### config.mk
export PLATFORM = ihp-sg13g2
export DESIGN_NAME = seg_digit_scanner
export DESIGN_NICKNAME = d
export VERILOG_FILES = /design/src/rtl/seg_digit_scanner.sv
export SDC_FILE = /design/constraint.sdc
export NUM_CORES = 1
export LEC_CHECK = 0
export BUFFER_PORTS_ARGS = -buffer_cell sg13g2_buf_4
export CORE_ASPECT_RATIO = 0.5
export CORE_MARGIN = 24
export CORE_UTILIZATION = 30
export CTS_CLUSTER_SIZE = 8
export DETAILED_ROUTE_END_ITERATION = 12
export PLACE_DENSITY = 0.52
export SYNTH_ARGS = -nofsm -noshare
export SYNTH_HDL_FRONTEND = slang
export SYNTH_SLANG_ARGS = --single-unit
### constraint.sdc
create_clock -name clk -period 1.8 [get_ports clk]
set_clock_uncertainty 0.1 [all_clocks]
set_input_delay 0.18 -clock clk [delete_from_list [all_inputs] [get_ports clk]]
set_output_delay 0.18 -clock clk [all_outputs]
set_load 0.02 [all_outputs]
### src/rtl/seg_digit_scanner.sv
// seg_digit_scanner
//   Time-multiplexed scan driver for a multi-digit 7-segment display.
//   One 4-bit code is presented at a time on digit_code, together with the
//   matching anode select. A pending/active double buffer makes sure a new
//   value only takes effect at a frame boundary, so a frame never tears.
//
//   Optional feature, selected at build time with the macro
//   LEADING_ZERO_BLANK_EN: digits above the most-significant nonzero active
//   digit keep their anode off. Digit 0 is always shown. Scan timing is
//   unchanged. Without the macro every digit is driven.
//
//   Handshake: load is a single-cycle strobe with no back-pressure. A load
//   while busy overwrites the pending value (latest wins). busy stays high
//   from a load until that value has moved into the active buffer at a frame
//   boundary.
//
//   Output timing: every output is registered from the next-state values, so
//   it changes on the same clock edge as the scan position it describes.
module seg_digit_scanner #(
  parameter int NUM_DIGITS       = 4,
  parameter int REFRESH_DIV      = 50000,
  parameter int GUARD_CYCLES     = 2,
  parameter int ANODE_ACTIVE_LOW = 1
) (
  input  logic                    clk,
  input  logic                    rst,
  input  logic [4*NUM_DIGITS-1:0] digits_in,
  input  logic                    load,
  output logic                    busy,
  output logic [3:0]              digit_code,
  output logic [NUM_DIGITS-1:0]   digit_sel,
  output logic                    frame_start
);

  localparam int PW = (REFRESH_DIV > 1) ? $clog2(REFRESH_DIV) : 1;
  localparam int IW = (NUM_DIGITS > 1) ? $clog2(NUM_DIGITS) : 1;
  localparam int DW = 4 * NUM_DIGITS;

  localparam logic [PW-1:0] PRE_MAX = PW'(REFRESH_DIV - 1);
  localparam logic [PW-1:0] GUARD   = PW'(GUARD_CYCLES);
  localparam logic [IW-1:0] IDX_MAX = IW'(NUM_DIGITS - 1);

  // Pattern that leaves every anode dark, whichever polarity is in use.
  localparam logic [NUM_DIGITS-1:0] SEL_OFF =
    (ANODE_ACTIVE_LOW != 0) ? {NUM_DIGITS{1'b1}} : {NUM_DIGITS{1'b0}};

  // Scan position and buffers.
  logic [PW-1:0] pre_q, pre_d;
  logic [IW-1:0] idx_q, idx_d;
  logic [DW-1:0] active_q, active_d;
  logic [DW-1:0] pending_q, pending_d;
  logic          busy_q, busy_d;

  // Registered-output next values.
  logic [3:0]            code_d;
  logic [NUM_DIGITS-1:0] sel_d;
  logic                  fs_d;

  logic                  tick;
  logic                  boundary;
  logic                  guard_done;
  logic [NUM_DIGITS-1:0] show;
  logic [NUM_DIGITS-1:0] sel_on;

  // Slot and frame timing: tick ends a digit slot; boundary ends a frame.
  always_comb begin
    tick     = (pre_q == PRE_MAX);
    boundary = tick && (idx_q == IDX_MAX);
    pre_d    = tick ? '0 : pre_q + PW'(1);
    idx_d    = idx_q;
    if (tick) begin
      idx_d = (idx_q == IDX_MAX) ? '0 : idx_q + IW'(1);
    end
  end

  // Double buffer: pending moves to active only at a frame boundary, using
  // the busy value from before the edge. A load on that same cycle still
  // lands in pending and keeps busy high.
  always_comb begin
    active_d  = active_q;
    pending_d = pending_q;
    busy_d    = busy_q;
    if (boundary && busy_q) begin
      active_d = pending_q;
      busy_d   = 1'b0;
    end
    if (load) begin
      pending_d = digits_in;
      busy_d    = 1'b1;
    end
  end

  // Per-digit visibility mask; leading-zero suppression when enabled.
  always_comb begin
`ifdef LEADING_ZERO_BLANK_EN
    int msd;
    msd = 0;
    for (int k = 0; k < NUM_DIGITS; k++) begin
      if (active_d[4*k +: 4] != 4'h0) begin
        msd = k;
      end
    end
    for (int k = 0; k < NUM_DIGITS; k++) begin
      show[k] = (k <= msd);
    end
`else
    show = {NUM_DIGITS{1'b1}};
`endif
  end

  // Output next values for the scan position that becomes current on the edge.
  always_comb begin
    code_d     = 4'h0;
    guard_done = (pre_d >= GUARD);
    sel_on     = '0;
    for (int k = 0; k < NUM_DIGITS; k++) begin
      if (idx_d == IW'(k)) begin
        code_d    = active_d[4*k +: 4];
        sel_on[k] = guard_done && show[k];
      end
    end
    sel_d = (ANODE_ACTIVE_LOW != 0) ? ~sel_on : sel_on;
    fs_d  = boundary;
  end

  // State and output registers; asynchronous reset aborts the scan.
  always_ff @(posedge clk or negedge rst) begin
    if (!rst) begin
      pre_q       <= '0;
      idx_q       <= '0;
      active_q    <= '0;
      pending_q   <= '0;
      busy_q      <= 1'b0;
      digit_code  <= 4'h0;
      digit_sel   <= SEL_OFF;
      frame_start <= 1'b0;
    end else begin
      pre_q       <= pre_d;
      idx_q       <= idx_d;
      active_q    <= active_d;
      pending_q   <= pending_d;
      busy_q      <= busy_d;
      digit_code  <= code_d;
      digit_sel   <= sel_d;
      frame_start <= fs_d;
    end
  end

  assign busy = busy_q;

endmodule
### ihp-sg13g2_excerpts/config.mk
# Some lines of ihp-sg13g2/config.mk
# A value set with ?= is a default, which the design's own settings replace.
export DONT_USE_CELLS += \
sg13g2_lgcp_1 \
sg13g2_sighold \
sg13g2_slgcp_1 \
sg13g2_dfrbp_2
export CORE_MARGIN ?= 17.5
export PLACE_DENSITY ?= 0.65
export MIN_ROUTING_LAYER    ?= Metal2
export MAX_ROUTING_LAYER    ?= Metal5
### ihp-sg13g2_excerpts/tech.lef
# Some lines of ihp-sg13g2/lef/sg13g2_tech.lef
LAYER Metal1
  TYPE ROUTING ;
  DIRECTION HORIZONTAL ;
  PITCH 0.42 ;
  WIDTH 0.16 ;
END Metal1
LAYER Metal2
  TYPE ROUTING ;
  DIRECTION VERTICAL ;
  PITCH 0.48 ;
  WIDTH 0.20 ;
END Metal2
LAYER Metal3
  TYPE ROUTING ;
  DIRECTION HORIZONTAL ;
  PITCH 0.42 ;
  WIDTH 0.20 ;
END Metal3
LAYER Metal4
  TYPE ROUTING ;
  DIRECTION VERTICAL ;
  PITCH 0.48 ;
  WIDTH 0.20 ;
END Metal4
LAYER Metal5
  TYPE ROUTING ;
  DIRECTION HORIZONTAL ;
  PITCH 0.42 ;
  WIDTH 0.20 ;
END Metal5
# Some lines of ihp-sg13g2/lef/sg13g2_stdcell.lef
SITE CoreSite
  CLASS CORE ;
  SIZE 0.48 BY 3.78 ;
END CoreSite
### ihp-sg13g2_excerpts/setRC.tcl
# Some lines of ihp-sg13g2/setRC.tcl
# Resistance in kohm and capacitance in pF, per um of wire. Final timing uses extracted values instead.
set_layer_rc -layer Metal2 -resistance 2.53519E-03 -capacitance 1.69121E-04
set_layer_rc -layer Metal3 -resistance 1.54329E-03 -capacitance 1.82832E-04
set_layer_rc -layer Metal4 -resistance 6.31424E-04 -capacitance 1.66454E-04
set_layer_rc -layer Metal5 -resistance 6.84051E-04 -capacitance 8.57431E-05
set_wire_rc -signal -resistance 2.07259E-03 -capacitance 1.73072E-04
set_wire_rc -clock -resistance 2.48603E-03 -capacitance 1.44812E-04
### ihp-sg13g2_excerpts/cells.lib
/* An excerpt, not the whole library; the values are those that the flow read. It holds, for a
   selection of cell families, the type with the most instances after synthesis (run 1). Some cells
   of the worst setup path after synthesis (run 1) are included. Some of that path's arcs have their
   delay table, with only the index points near the path's slews and loads. The other tables are
   samples, cut to their first index points. Everything else is left out. */
/* ihp-sg13g2/lib/sg13g2_stdcell_typ_1p20V_25C.lib */
library (sg13g2_stdcell_typ_1p20V_25C) {
  delay_model : table_lookup;
  capacitive_load_unit (1,pf);
  leakage_power_unit : "1pW";
  time_unit : "1ns";
  voltage_unit : "1V";
  nom_temperature : 25;
  nom_voltage : 1.2;
  operating_conditions (sg13g2_stdcell_typ_1p20V_25C) {
    process : 1;
    temperature : 25;
    voltage : 1.2;
  }
  power_lut_template (POWER_7x7ds1) {
    variable_1 : input_transition_time;
    variable_2 : total_output_net_capacitance;
  }
  lu_table_template (TIMING_DELAY_7x7ds1) {
    variable_1 : input_net_transition;
    variable_2 : total_output_net_capacitance;
  }
  power_lut_template (passive_POWER_7x1ds1) {
    variable_1 : input_transition_time;
  }
  cell (sg13g2_buf_8) {
    area : 23.5872;
    pin (X) {
      direction : "output";
      function : "A";
      max_capacitance : 2.4;
      timing () {
        related_pin : "A";
        timing_sense : positive_unate;
        timing_type : combinational;
        cell_rise (TIMING_DELAY_7x7ds1) {
          index_1 ("0.174, 0.3294, 0.6408");
          index_2 ("0.001, 0.1872");
          values ( \
            "0.118276, 0.194256", \
            "0.153844, 0.234287", \
            "0.202884, 0.292883" \
          );
        }
      }
    }
    pin (A) {
      direction : "input";
      capacitance : 0.00856578;
    }
  }
  cell (sg13g2_dfrbpq_1) {
    area : 48.9888;
    cell_leakage_power : 510.516;
    pin (Q) {
      direction : "output";
      function : "IQ";
      max_capacitance : 0.3;
      timing () {
        related_pin : "CLK";
        timing_sense : non_unate;
        timing_type : rising_edge;
        cell_fall (TIMING_DELAY_7x7ds1) {
          index_1 ("0.0186, 0.0966");
          index_2 ("0.0234, 0.039");
          values ( \
            "0.209118, 0.243731", \
            "0.246853, 0.281603" \
          );
        }
      }
    }
    pin (CLK) {
      direction : "input";
      capacitance : 0.00276968;
      internal_power () {
        rise_power (passive_POWER_7x1ds1) {
          index_1 ("0.0186, 0.0966, 0.174");
          values ( \
            "0.0110468, 0.0106605, 0.0106869" \
          );
        }
      }
    }
    pin (D) {
      direction : "input";
      capacitance : 0.00141962;
    }
    pin (RESET_B) {
      direction : "input";
      capacitance : 0.00508666;
    }
    ff (IQ,IQN) {
      clear : "RESET_B'";
      clocked_on : "CLK";
      next_state : "D";
    }
  }
  cell (sg13g2_mux2_1) {
    area : 18.144;
    cell_leakage_power : 246.339;
    pin (X) {
      direction : "output";
      function : "(!S*A0)+(S*A1)";
      max_capacitance : 0.3;
      internal_power () {
        related_pin : "S";
        rise_power (POWER_7x7ds1) {
          index_1 ("0.0186, 0.0966, 0.174");
          index_2 ("0.001, 0.0234, 0.039");
          values ( \
            "0.00907677, 0.00945737, 0.00948487", \
            "0.00898543, 0.00934673, 0.00940513", \
            "0.00895423, 0.00924473, 0.00930633" \
          );
        }
      }
    }
    pin (A0) {
      direction : "input";
      capacitance : 0.00278055;
    }
    pin (A1) {
      direction : "input";
      capacitance : 0.00288461;
    }
    pin (S) {
      direction : "input";
      capacitance : 0.00505031;
    }
  }
  cell (sg13g2_mux4_1) {
    area : 38.1024;
    pin (X) {
      direction : "output";
      function : "(A0*(!S0*!S1))+(A1*(S0*!S1))+(A2*(!S0*S1))+(A3*(S0*S1))";
      max_capacitance : 0.3;
      timing () {
        related_pin : "A0";
        timing_sense : positive_unate;
        timing_type : combinational;
        cell_fall (TIMING_DELAY_7x7ds1) {
          index_1 ("0.0186, 0.0966");
          index_2 ("0.001, 0.0234");
          values ( \
            "0.160107, 0.239196", \
            "0.191998, 0.271473" \
          );
        }
      }
    }
    pin (A0) {
      direction : "input";
      capacitance : 0.0027824;
    }
    pin (A1) {
      direction : "input";
      capacitance : 0.00275974;
    }
    pin (A2) {
      direction : "input";
      capacitance : 0.00278105;
    }
    pin (A3) {
      direction : "input";
      capacitance : 0.00284281;
    }
    pin (S0) {
      direction : "input";
      capacitance : 0.00824878;
    }
    pin (S1) {
      direction : "input";
      capacitance : 0.00501805;
    }
  }
  cell (sg13g2_nand4_1) {
    area : 10.8864;
    pin (Y) {
      direction : "output";
      function : "!(A*B*C*D)";
      max_capacitance : 0.3;
      timing () {
        related_pin : "C";
        timing_sense : negative_unate;
        timing_type : combinational;
        cell_fall (TIMING_DELAY_7x7ds1) {
          index_1 ("0.0966, 0.174");
          index_2 ("0.001, 0.0234");
          values ( \
            "0.10484, 0.287102", \
            "0.122763, 0.31317" \
          );
        }
      }
    }
    pin (A) {
      direction : "input";
      capacitance : 0.00287103;
    }
    pin (B) {
      direction : "input";
      capacitance : 0.00301034;
    }
    pin (C) {
      direction : "input";
      capacitance : 0.00302907;
    }
    pin (D) {
      direction : "input";
      capacitance : 0.00299934;
    }
  }
  cell (sg13g2_nor3_2) {
    area : 16.3296;
    pin (Y) {
      direction : "output";
      function : "!(A+B+C)";
      max_capacitance : 0.6;
      timing () {
        related_pin : "C";
        timing_sense : negative_unate;
        timing_type : combinational;
        cell_rise (TIMING_DELAY_7x7ds1) {
          index_1 ("0.0186, 0.0966");
          index_2 ("0.001, 0.0468");
          values ( \
            "0.0462979, 0.253526", \
            "0.0695274, 0.282839" \
          );
        }
      }
    }
    pin (A) {
      direction : "input";
      capacitance : 0.00575969;
    }
    pin (B) {
      direction : "input";
      capacitance : 0.0057518;
    }
    pin (C) {
      direction : "input";
      capacitance : 0.00557185;
    }
  }
  cell (sg13g2_nor4_2) {
    area : 21.7728;
    pin (Y) {
      direction : "output";
      function : "!(A+B+C+D)";
      max_capacitance : 0.6;
      timing () {
        related_pin : "C";
        timing_sense : negative_unate;
        timing_type : combinational;
        cell_rise (TIMING_DELAY_7x7ds1) {
          index_1 ("0.0966, 0.174, 0.3294");
          index_2 ("0.001, 0.0468");
          values ( \
            "0.115165, 0.392629", \
            "0.13108, 0.416917", \
            "0.153907, 0.466131" \
          );
        }
      }
    }
    pin (A) {
      direction : "input";
      capacitance : 0.00575888;
    }
    pin (B) {
      direction : "input";
      capacitance : 0.00571716;
    }
    pin (C) {
      direction : "input";
      capacitance : 0.00567206;
    }
    pin (D) {
      direction : "input";
      capacitance : 0.00553397;
    }
  }
  cell (sg13g2_xnor2_1) {
    area : 14.5152;
    cell_leakage_power : 194.767;
    pin (Y) {
      direction : "output";
      function : "!(A^B)";
      max_capacitance : 0.3;
    }
    pin (A) {
      direction : "input";
      capacitance : 0.00562179;
    }
    pin (B) {
      direction : "input";
      capacitance : 0.00508831;
    }
  }
}
# Yosys cells after proc, flatten, opt, wreduce, memory -nomap -nowiden

Cells that the tools add are included.

Add/subtract/negate cells: 2
Equal/unequal tests: 5
Order comparisons: 1
Reduce and logical (&&, ||, !) cells: 4
Multiplexer cells: 14
Bitwise logic cells: 1

Operators with widths:

| kind                    | number |
|---|---|
| $mux W16                | 2 |
| $add A16 B1 Y16 const B | 1 |
| $eq A16 B16 Y1 const B  | 1 |
| $ge A16 B2 Y1 const B   | 1 |
| $mux W4                 | 4 |
| $eq A2 B2 Y1 const B    | 3 |
| $mux W1                 | 6 |
| $mux W2                 | 2 |
| $not A4 Y4              | 1 |
| $add A2 B1 Y2 const B   | 1 |
| $eq A2 B1 Y1 const B    | 1 |
| $logic_and A1 B1 Y1     | 2 |
| $logic_not A2 Y1        | 1 |
| $reduce_bool A2 Y1      | 1 |

Output and inout port bits: 10
Flip-flop bits (word level): 60

# Depth between registers and ports, before layout

Gate-level depths: netlist (run 1).

Depth after elaboration: 8
Depth in mapped cells: 7
Depth with buffers taken out: 6

# Worst setup path after synthesis (run 1)

Ideal clock, no wire load.

Path type: flip-flop to flip-flop
Start: reg pre_q[10]
End: reg digit_code[0]
Setup slack: 0.191 ns
Clock period less this slack: 1.609 ns
Cell stages (with the launch flop): 7
Path buffers: 1
Data arrival time: 1.386 ns
Library setup time: 0.124 ns
Path through: dfrbpq_1 -> nor3_2 -> nand4_1 -> nor4_2 -> buf_8 -> mux2_1 -> mux4_1

Word-level cells in the longest chain between the ends: 8
Elaborated cells on any way between the ends: 13

RTL lines:

| what                   | line | RTL |
|---|---|---|
| start, declared        | 48   | `logic [PW-1:0] pre_q, pre_d;` |
| start signal, assigned | 138  | `pre_q <= pre_d;` |
| $eq A16 B16 Y1 (*)     | 67   | `tick = (pre_q == PRE_MAX);` |
| $logic_and A1 B1 Y1    | 68   | `boundary = tick && (idx_q == IDX_MAX);` |
| $logic_and A1 B1 Y1    | 83   | `if (boundary && busy_q) begin` |
| $mux W16               | 83   |  |
| $mux W4 (3 in series)  | 117  | `if (idx_d == IW'(k)) begin` |
| $mux W4 (*)            | 117  |  |
| via code_d[0]          | 55   | `logic [3:0] code_d;` |
| end signal, assigned   | 143  | `digit_code <= code_d;` |
| end, declared          | 30   | `output logic [3:0] digit_code,` |

The timed path passes the listed nets; every way through them passes the cells marked *.
A chain may end at the register's enable or synchronous reset.

# Final worst setup path (run 1)

Start: reg pre_q[1]
End: reg digit_code[2]

Same word-level chain as after synthesis.

# Use of the excerpt's cells after synthesis (run 1)

Cells by type:

| library cell     | number | area of all instances (µm²) |
|---|---|---|
| dfrbpq_1         | 60     | 2,939.3 |
| mux2_1           | 45     | 816.5 |
| xnor2_1          | 12     | 174.2 |
| nand4_1          | 6      | 65.3 |
| mux4_1           | 4      | 152.4 |
| nor3_2           | 3      | 49.0 |
| buf_8            | 1      | 23.6 |
| nor4_2           | 1      | 21.8 |
| other types (25) | 101    | 1,005.1 |
| total            | 233    | 5,247.2 |

# Cell delays on the worst setup path before layout (run 1)

Ideal clock, no wire load.

Path type: flip-flop to flip-flop
Launch clock arrival: 0.0000 ns

Arcs:

| library cell | arc      | transitions  | input slew (ns) | load (pF) | arc delay (ns) |
|---|---|---|---|---|---|
| dfrbpq_1     | CLK -> Q | rise -> fall | 0.0000          | 0.0279    | 0.2102 |
| nor3_2       | C -> Y   | fall -> rise | 0.0922          | 0.0085    | 0.1030 |
| nand4_1      | C -> Y   | rise -> fall | 0.0993          | 0.0089    | 0.1700 |
| nor4_2       | C -> Y   | fall -> rise | 0.1372          | 0.0443    | 0.3902 |
| buf_8        | A -> X   | rise -> rise | 0.4254          | 0.0406    | 0.1867 |
| mux2_1       | S -> X   | rise -> fall | 0.0502          | 0.0027    | 0.1573 |
| mux4_1       | A0 -> X  | fall -> fall | 0.0348          | 0.0014    | 0.1683 |

Data arrival time: 1.3856 ns
Required time: 1.5764 ns
Setup slack: 0.1908 ns

==> results.cfg, run 1 <==
[routing]
metal2_length_um = 4830
highest_layer = Metal4
drt-vias-per-instance = 5.95
first_iter_violations = 91
wl_metal4_um = 114
drt-total-wl_um = 8640
post_drt_wl_per_cell_um = 27.1
drc_errors = 0
wl_metal3_um = 3700
ant_nets = 0
drt-pass1-iter-count = 4
via_count = 1898

[global_routing]
antenna_found_initial = 0
grt_max_degree = 17
grt_use_total_pct = 3.83
grt_pass1_wl_um = 14000
grt_overflow = 0
first_global_vias = 2194

[setup_path]
start_kind = flop
path_cells = nand4_1 > buf_1 > nor4_2 > buf_1 > mux2_2 > mux4_1
crit_top_cell = buf_1
critical_path_class = flop to flop
crit_path_end_kind = flop
reg2regPathDepth = 6
reg2reg_slack_ns = 0.17
cp.arrival_ns = 1.70
slowest_stage = dfrbpq_1
r2r_end = digit_code[2]
max_stage_delay_ns = 0.24
regToRegStartpoint = pre_q[1]
path_max_fanout = 7
critPathRequiredTime_ns = 1.87

[cts]
cts_buffers = 17
clk_latency_ns = 0.30
clkTransAtPathRegs_ns = 0.03
clk_path_buf_depth = 2
cts_tree = done
root_buffer = buf_8
htreeDepth = 4
clock_sinks = 60

[placement]
dp_slack_ns = 0.131
routabilityCongestion = 0.462
dp_hpwl_um = 6500
postPlaceCellArea_um2 = 5780
dpl.cell_count = 280
port_buffers = 28

[synthesis]
syn_nets = 252
yosys_warnings = 1
synthCells = 233
synth-seq-cells = 60
yosysTopAreaCellShare_pct = 56.0
synth_ff_type = dfrbpq_1
syn_area_um2 = 5250
synth_area_leaders = dfrbpq_1 56%, mux2_1 16%, xnor2_1 3.3%, mux2_2 3.0%, mux4_1 2.9%
avgSynthCellArea_um2 = 22.5
ys_types = 33
seq_area_frac_synth_pct = 56.0
synth_top_area_cell = dfrbpq_1

[final_layout]
final_cell_mix = 60 x dfrbpq_1, 45 x mux2_1, 28 x buf_4, 26 x buf_1, 18 x dlygate4sd3_1
layout_commonest_cell = dfrbpq_1
diodes = 0
drive_gt1_share_pct = 20.7
nNetsFinal = 336
syn2layout_area_growth_pct = 30.5
final_cell_area_um2 = 6850
stdcell_count = 319

[sta]
min_period_ns = 1.63
tightest_slew_ns = 0.270
drv_fanout = 1
final_hold_viol_count = 0
final.setup.worst_slack_ns = 0.166
max_clock_freq_ghz = 0.612
setup_viol = 0
finalCritPeriodShare_pct = 90.8
rsz0062_at_grt = false
tns_ns = 0
slew_viol_final = 0
slew_headroom_pct = 89.2
hold_ws_ns = 0.143

[status]
violations = fanout limit
status = complete, but fails checks

[die]
die_h_um = 142
rows = 24
taps = 0
initial_core_util_pct = 31.0
coreArea_um2 = 16900
die_area_um2 = 33300
die_w_um = 235
io_pins = 29

[power]
power_leakage_uw = 0.687
peakVddDrop_uv = 14800
power.density_nw_per_um2 = 549

[hold_path]
hp-class = input pin to asynchronous set/reset pin

[run]
maxCapViolCount = 0
==> routing by layer <==
layer   track usage (%)  vias up
Metal5                0        -
Metal4            0.108        0
Metal3             6.17       18
Metal2             9.43      835
Metal1                -     1045
==> state kept, by name, summed over array words and instances (netlist names) <==
name / cells
digit_code: 4
frame_start: 1
pending_q: 16
idx_q: 2
pre_q: 16
busy: 1
digit_sel: 4
active_q: 16
==> timing repair <==
item | CTS | global route
setup buffers | 0 | 0
hold endpoints to repair | 16 | 0
gates resized for setup | 0 | 2
hold buffers | 18 | 0
endpoints found under the setup margin | 0 | 3
==> synth_stat cells, types with 4 or more instances <==
cell       n
nand2_1   12
dfrbpq_1  60
xnor2_1   12
mux4_1     4
nand2b_1   4
nand4_1    6
nor2_1    11
inv_1      9
nand3_1    4
mux2_2     8
buf_1      5
nor4_1     5
nor2b_1    5
mux2_1    45
o21ai_1    7
xor2_1     4
==> critical path: cells and delay by family, from the launching register on <==
kind | cells | cell delay [ns]
DFF | 1 | 0.24
and+or+nand+nor | 2 | 0.37
muxes | 2 | 0.41
buffers and inverters | 2 | 0.39
==> final cells by class <==
cell class | count | area (µm²)
fill | 1010 | 10100
multi-input combinational | 152 | 2140
inverter | 10 | 56.2
timing repair buffer | 76 | 940
clock buffer | 17 | 749
sequential | 60 | 2940
clock inverter | 4 | 21.8
==> report_power, final <==
group | total, µW | switching, µW | internal [µW]
Combinational | 101 | 32.8 | 68.6
Clock | 1830 | 491 | 1330
Sequential | 1830 | 13.3 | 1820
==> per-stage QoR <==
stage                     utilization (%)  power (µW)
after floorplan                         -        1870
after global placement               34.1        1920
after detailed placement             34.1        1930
after CTS                            40.4        3790
after global routing                 40.4        3870
final                                40.4        3760
==> cells by family (layout without fill, tap and decap cells) <==
kind of cell | Yosys count | after routing | synth area share (%)
buffers and inverters | 21 | 107 | 3.28
AND/OR/NAND/NOR | 68 | 68 | 12.8
AO/OA/AOI/OAI | 11 | 11 | 1.97
multiplexers | 57 | 57 | 21.5
XOR/XNOR | 16 | 16 | 4.43
flip-flops | 60 | 60 | 56.0
==> how the worst max path moves through the flow <==
stage,startpoint,end,cells past startpoint
after global placement,pre_q[1],digit_code[0],6
after CTS,pre_q[1],digit_code[0],6
final,pre_q[1],digit_code[2],6
after global routing,pre_q[1],digit_code[2],6
after detailed placement,pre_q[1],digit_code[0],6
after floorplan,pre_q[10],digit_code[0],6
(Power assumes the default switching activity.)
==> run 2: changes to the inputs <==
--- a/config.mk
+++ b/config.mk
@@ -5,13 +5,13 @@
 export SDC_FILE = /design/constraint.sdc
 export NUM_CORES = 1
 export LEC_CHECK = 0
-export BUFFER_PORTS_ARGS = -buffer_cell sg13g2_buf_4
 export CORE_ASPECT_RATIO = 0.5
 export CORE_MARGIN = 24
 export CORE_UTILIZATION = 30
 export CTS_CLUSTER_SIZE = 8
 export DETAILED_ROUTE_END_ITERATION = 12
-export PLACE_DENSITY = 0.52
+export DONT_BUFFER_PORTS = 1
+export PLACE_DENSITY = 0.5
 export SYNTH_ARGS = -nofsm -noshare
 export SYNTH_HDL_FRONTEND = slang
 export SYNTH_SLANG_ARGS = --single-unit
==> results.cfg, run 2 (synthesized netlist as in run 1, its figures left out) <==
[status]
status = complete, but fails checks
violations = fanout limit

[placement]
dp_slack_ns = 0.0867
routabilityCongestion = 0.459
port_buffers = 0
dpl.cell_count = 237
dp_hpwl_um = 5590

[run]
maxCapViolCount = 0

[setup_path]
cp.arrival_ns = 1.74
critical_path_class = flop to flop
max_stage_delay_ns = 0.25
critPathRequiredTime_ns = 1.87
slowest_stage = buf_1
path_cells = nor2b_1 > nand4_1 > nor4_2 > buf_1 > mux2_2 > mux4_1
start_kind = flop
crit_path_end_kind = flop
path_max_fanout = 8

[die]
io_pins = 29
die_h_um = 142
die_area_um2 = 33300
coreArea_um2 = 16900
rows = 24
taps = 0
die_w_um = 235
initial_core_util_pct = 31.0

[final_layout]
final_util_pct = 37.7
final_cell_mix = 60 x dfrbpq_1, 45 x mux2_1, 18 x dlygate4sd3_1, 17 x buf_16, 15 x buf_1
syn2layout_area_growth_pct = 21.6
drive_gt1_share_pct = 13.6
top_regs = active_q: 16 flops, pending_q: 16 flops, pre_q: 16 flops
fill_cells = 1006
nNetsFinal = 297
layout_commonest_cell = dfrbpq_1
diodes = 0
stdcell_count = 280

[routing]
ant_nets = 0
first_iter_violations = 95
via_count = 1851
post_drt_wl_per_cell_um = 29.4
drt-pass1-iter-count = 4
drt-vias-per-instance = 6.61
drt-total-wl_um = 8230
drc_errors = 0

[global_routing]
grt_pass1_wl_um = 12700
antenna_found_initial = 0
grt_overflow = 0
grt_max_degree = 61
first_global_vias = 1974
grt_use_total_pct = 3.41

[cts]
cts_buffers = 17
cts_tree = done
clk_latency_ns = 0.29
root_buffer = buf_8
htreeDepth = 4
clk_path_buf_depth = 2
clkTransAtPathRegs_ns = 0.03
clock_sinks = 60

[sta]
finalCritPeriodShare_pct = 93.0
slew_viol_final = 0
slew_headroom_pct = 86.6
final_hold_viol_count = 0
min_period_ns = 1.67
setup_viol = 0
drv_fanout = 3
tns_ns = 0
tightest_slew_ns = 0.336
rsz0062_at_grt = false
max_clock_freq_ghz = 0.598
final.setup.worst_slack_ns = 0.126

[power]
power_leakage_uw = 0.713
peakVddDrop_uv = 4860
power.density_nw_per_um2 = 583

[hold_path]
hp-class = input pin to asynchronous set/reset pin
run 2: where the power goes:
group	internal [µW]	switching, µW
clock	1330	481
sequential	1820	13.3
combinational	47.3	28.6
run 2: final timing paths:
kind	depth (start not counted)	endpoint	start	slack (ns)
min reg2reg	1	digit_sel[1]	idx_q[1]	0.20
min in group clk	1	digit_sel[1]	idx_q[1]	0.20
min	1	pre_q[14]	rst	0.03
max reg2reg	6	digit_code[0]	pre_q[6]	0.13
max	6	digit_code[0]	pre_q[6]	0.13
max in group asynchronous	1	pending_q[5]	rst	1.01
run 2: layout make-up:
| type | instances | area, µm² | share of cell area [%] |
|---|---|---|---|
| flip-flops and latches | 60 | 2940 | 46.0 |
| repair buffers | 37 | 475 | 7.45 |
| clock buffers | 17 | 749 | 11.7 |
| clock inverters | 4 | 21.8 | 0.341 |
| multi-input cells | 152 | 2140 | 33.5 |
| inverters | 10 | 56.2 | 0.881 |
run 2: repair_timing:
| item | 4_1_cts | 5_1_grt |
|---|---|---|
| setup buffers | 0 | 1 |
| hold buffers | 17 | 2 |
| resized for setup | 0 | 1 |
| endpoints found under the hold margin | 77 | 51 |
| setup endpoints to repair | 0 | 4 |
run 2: routing by layer:
| metal | GRT usage, % | up-vias | wire length (µm) |
|---|---|---|---|
| Metal5 | 0 | - | 0 |
| Metal4 | 0 | 0 | 153 |
| Metal3 | 5.80 | 23 | 3860 |
| Metal2 | 8.10 | 855 | 4220 |
| Metal1 | - | 973 | - |
run 2: per-stage QoR:
step	power (µW)	hold WS, ns	instance area [µm²]
2_1_floorplan	1870	0.176	5250
3_5_place_dp	1870	0.199	5250
3_3_place_gp	1870	0.191	5250
5_1_grt	3820	0.0142	6380
4_1_cts	3730	-0.0643	6290
6_report	3720	0.0319	6380
run 2: critical path: cells and delay by family, from the launching register on:
kind / cells / cell delay [ns]
buffers and inverters: 1 / 0.25
and+or+nand+nor: 3 / 0.55
DFF: 1 / 0.23
muxes: 2 / 0.42
==> run 3: changes to the inputs <==
--- a/config.mk
+++ b/config.mk
@@ -11,7 +11,7 @@
 export CTS_CLUSTER_SIZE = 8
 export DETAILED_ROUTE_END_ITERATION = 12
 export DONT_BUFFER_PORTS = 1
-export PLACE_DENSITY = 0.5
+export PLACE_DENSITY_LB_ADDON = 0.08
 export SYNTH_ARGS = -nofsm -noshare
 export SYNTH_HDL_FRONTEND = slang
 export SYNTH_SLANG_ARGS = --single-unit
==> results.cfg, run 3 (synthesized netlist as in run 1, its figures left out) <==
[die]
die_w_um = 235
die_h_um = 142
initial_core_util_pct = 31.0
coreArea_um2 = 16900
rows = 24
io_pins = 29
die_area_um2 = 33300
taps = 0

[routing]
first_iter_violations = 67
post_drt_wl_per_cell_um = 30.7
drt-pass1-iter-count = 6
drt-vias-per-instance = 6.47
ant_nets = 0
drc_errors = 0
drt-total-wl_um = 8800
via_count = 1856

[placement]
postPlaceCellArea_um2 = 5330
port_buffers = 0
dp_hpwl_um = 5900
routabilityCongestion = 0.456

[setup_path]
reg2reg_slack_ns = 0.18
path_buf_inv = 2
cp.arrival_ns = 1.69
path_depth = 7
path_max_fanout = 8
max_stage_delay_ns = 0.22
r2r_end = digit_code[2]
critPathRequiredTime_ns = 1.87
setup.worst_path.end = digit_code[2]
path_cells = nor3_2 > nand4_1 > nor4_2 > buf_2 > buf_8 > mux2_2 > mux4_1
critical_path_class = flop to flop
regToRegStartpoint = pre_q[12]
slowest_stage = dfrbpq_1
cp_top_family = simple AND/OR/NAND/NOR gates
crit_start = pre_q[12]
crit_path_end_kind = flop
reg2regPathDepth = 7
start_kind = flop

[power]
power_leakage_uw = 0.701
power.density_nw_per_um2 = 576
fin_total_pwr_uw = 3730
peakVddDrop_uv = 23100

[cts]
root_buffer = buf_8
htreeDepth = 4
cts_tree = done
cts_buffers = 17
clk_latency_ns = 0.29
clk_path_buf_depth = 2
cts.repair.resized = 0
clock_sinks = 60
clkTransAtPathRegs_ns = 0.03

[global_routing]
grt_pass1_wl_um = 13400
first_global_vias = 1994
antenna_found_initial = 0
grt_use_total_pct = 3.69
grt_max_degree = 61
grt_overflow = 0

[sta]
min_period_ns = 1.62
drv_fanout = 3
tightest_slew_ns = 0.722
slew_headroom_pct = 71.2
finalCritPeriodShare_pct = 90.1
rsz0062_at_grt = false
final_hold_viol_count = 0
tns_ns = 0
slew_viol_final = 0
max_clock_freq_ghz = 0.617
setup_viol = 0

[hold_path]
min_path_cells = 1
hp-class = flop to flop

[status]
status = complete, but fails checks
violations = fanout limit

[final_layout]
nNetsFinal = 304
top_regs = active_q: 16 flops, pending_q: 16 flops, pre_q: 16 flops
layout_commonest_cell = dfrbpq_1
final_cell_area_um2 = 6480
syn2layout_area_growth_pct = 23.5
drive_gt1_share_pct = 13.6
diodes = 0
final_cell_mix = 60 x dfrbpq_1, 45 x mux2_1, 20 x buf_1, 18 x dlygate4sd3_1, 17 x buf_16

[run]
maxCapViolCount = 0
## run 3: final cells by class
type | count | area [µm²]
Fill cell | 1031 | 10500
Sequential cell | 60 | 2940
Timing Repair Buffer | 44 | 579
Multi-Input combinational cell | 152 | 2140
Clock inverter | 4 | 21.8
Inverter | 10 | 56.2
Clock buffer | 17 | 749
## run 3: layer usage
layer / vias up / global-route usage, % / routed length, µm
Metal1: 984 / - / -
Metal2: 856 / 8.16 / 4510
Metal3: 16 / 6.74 / 4230
Metal4: 0 / 0 / 65
Metal5: - / 0 / 0
## run 3: worst reg2reg max path: cells and delay by family, from the launching register on
kind / cells / stage delay [ns]
flip-flops: 1 / 0.22
AND/OR/NAND/NOR: 3 / 0.57
multiplexers: 2 / 0.37
buffers and inverters: 2 / 0.24
## run 3: metrics by stage
stage | hold slack, ns | cells | setup slack, ns | util, %
floorplan | 0.176 | 233 | 0.191 | -
global placement | 0.197 | 242 | 0.0970 | 31.4
detailed placement | 0.202 | 242 | 0.103 | 31.4
CTS | -0.0920 | 280 | 0.0840 | 37.6
global route | 0.223 | 287 | 0.0140 | 38.3
finish | 0.210 | 287 | 0.178 | 38.3
## run 3: worst min path at each step
stage | from | to | slack (ns)
6_report | idx_q[1] | digit_sel[1] | 0.21
5_1_grt | pending_q[10] | pending_q[10] | 0.22
4_1_cts | rst | pre_q[11] | -0.09
3_5_place_dp | load | busy | 0.20
3_3_place_gp | idx_q[1] | digit_sel[1] | 0.20
2_1_floorplan | rst | active_q[0] | 0.18
## run 3: what timing repair did
action                                 CTS  global route
setup buffers                            0             3
hold buffers                            17             2
setup endpoints to repair                0             4
endpoints found under the hold margin   77            39
## run 3: where the power goes
| part | switching [µW] | internal (µW) |
|---|---|---|
| Sequential | 12.7 | 1820 |
| Combinational | 29.6 | 47.4 |
| Clock | 486 | 1330 |
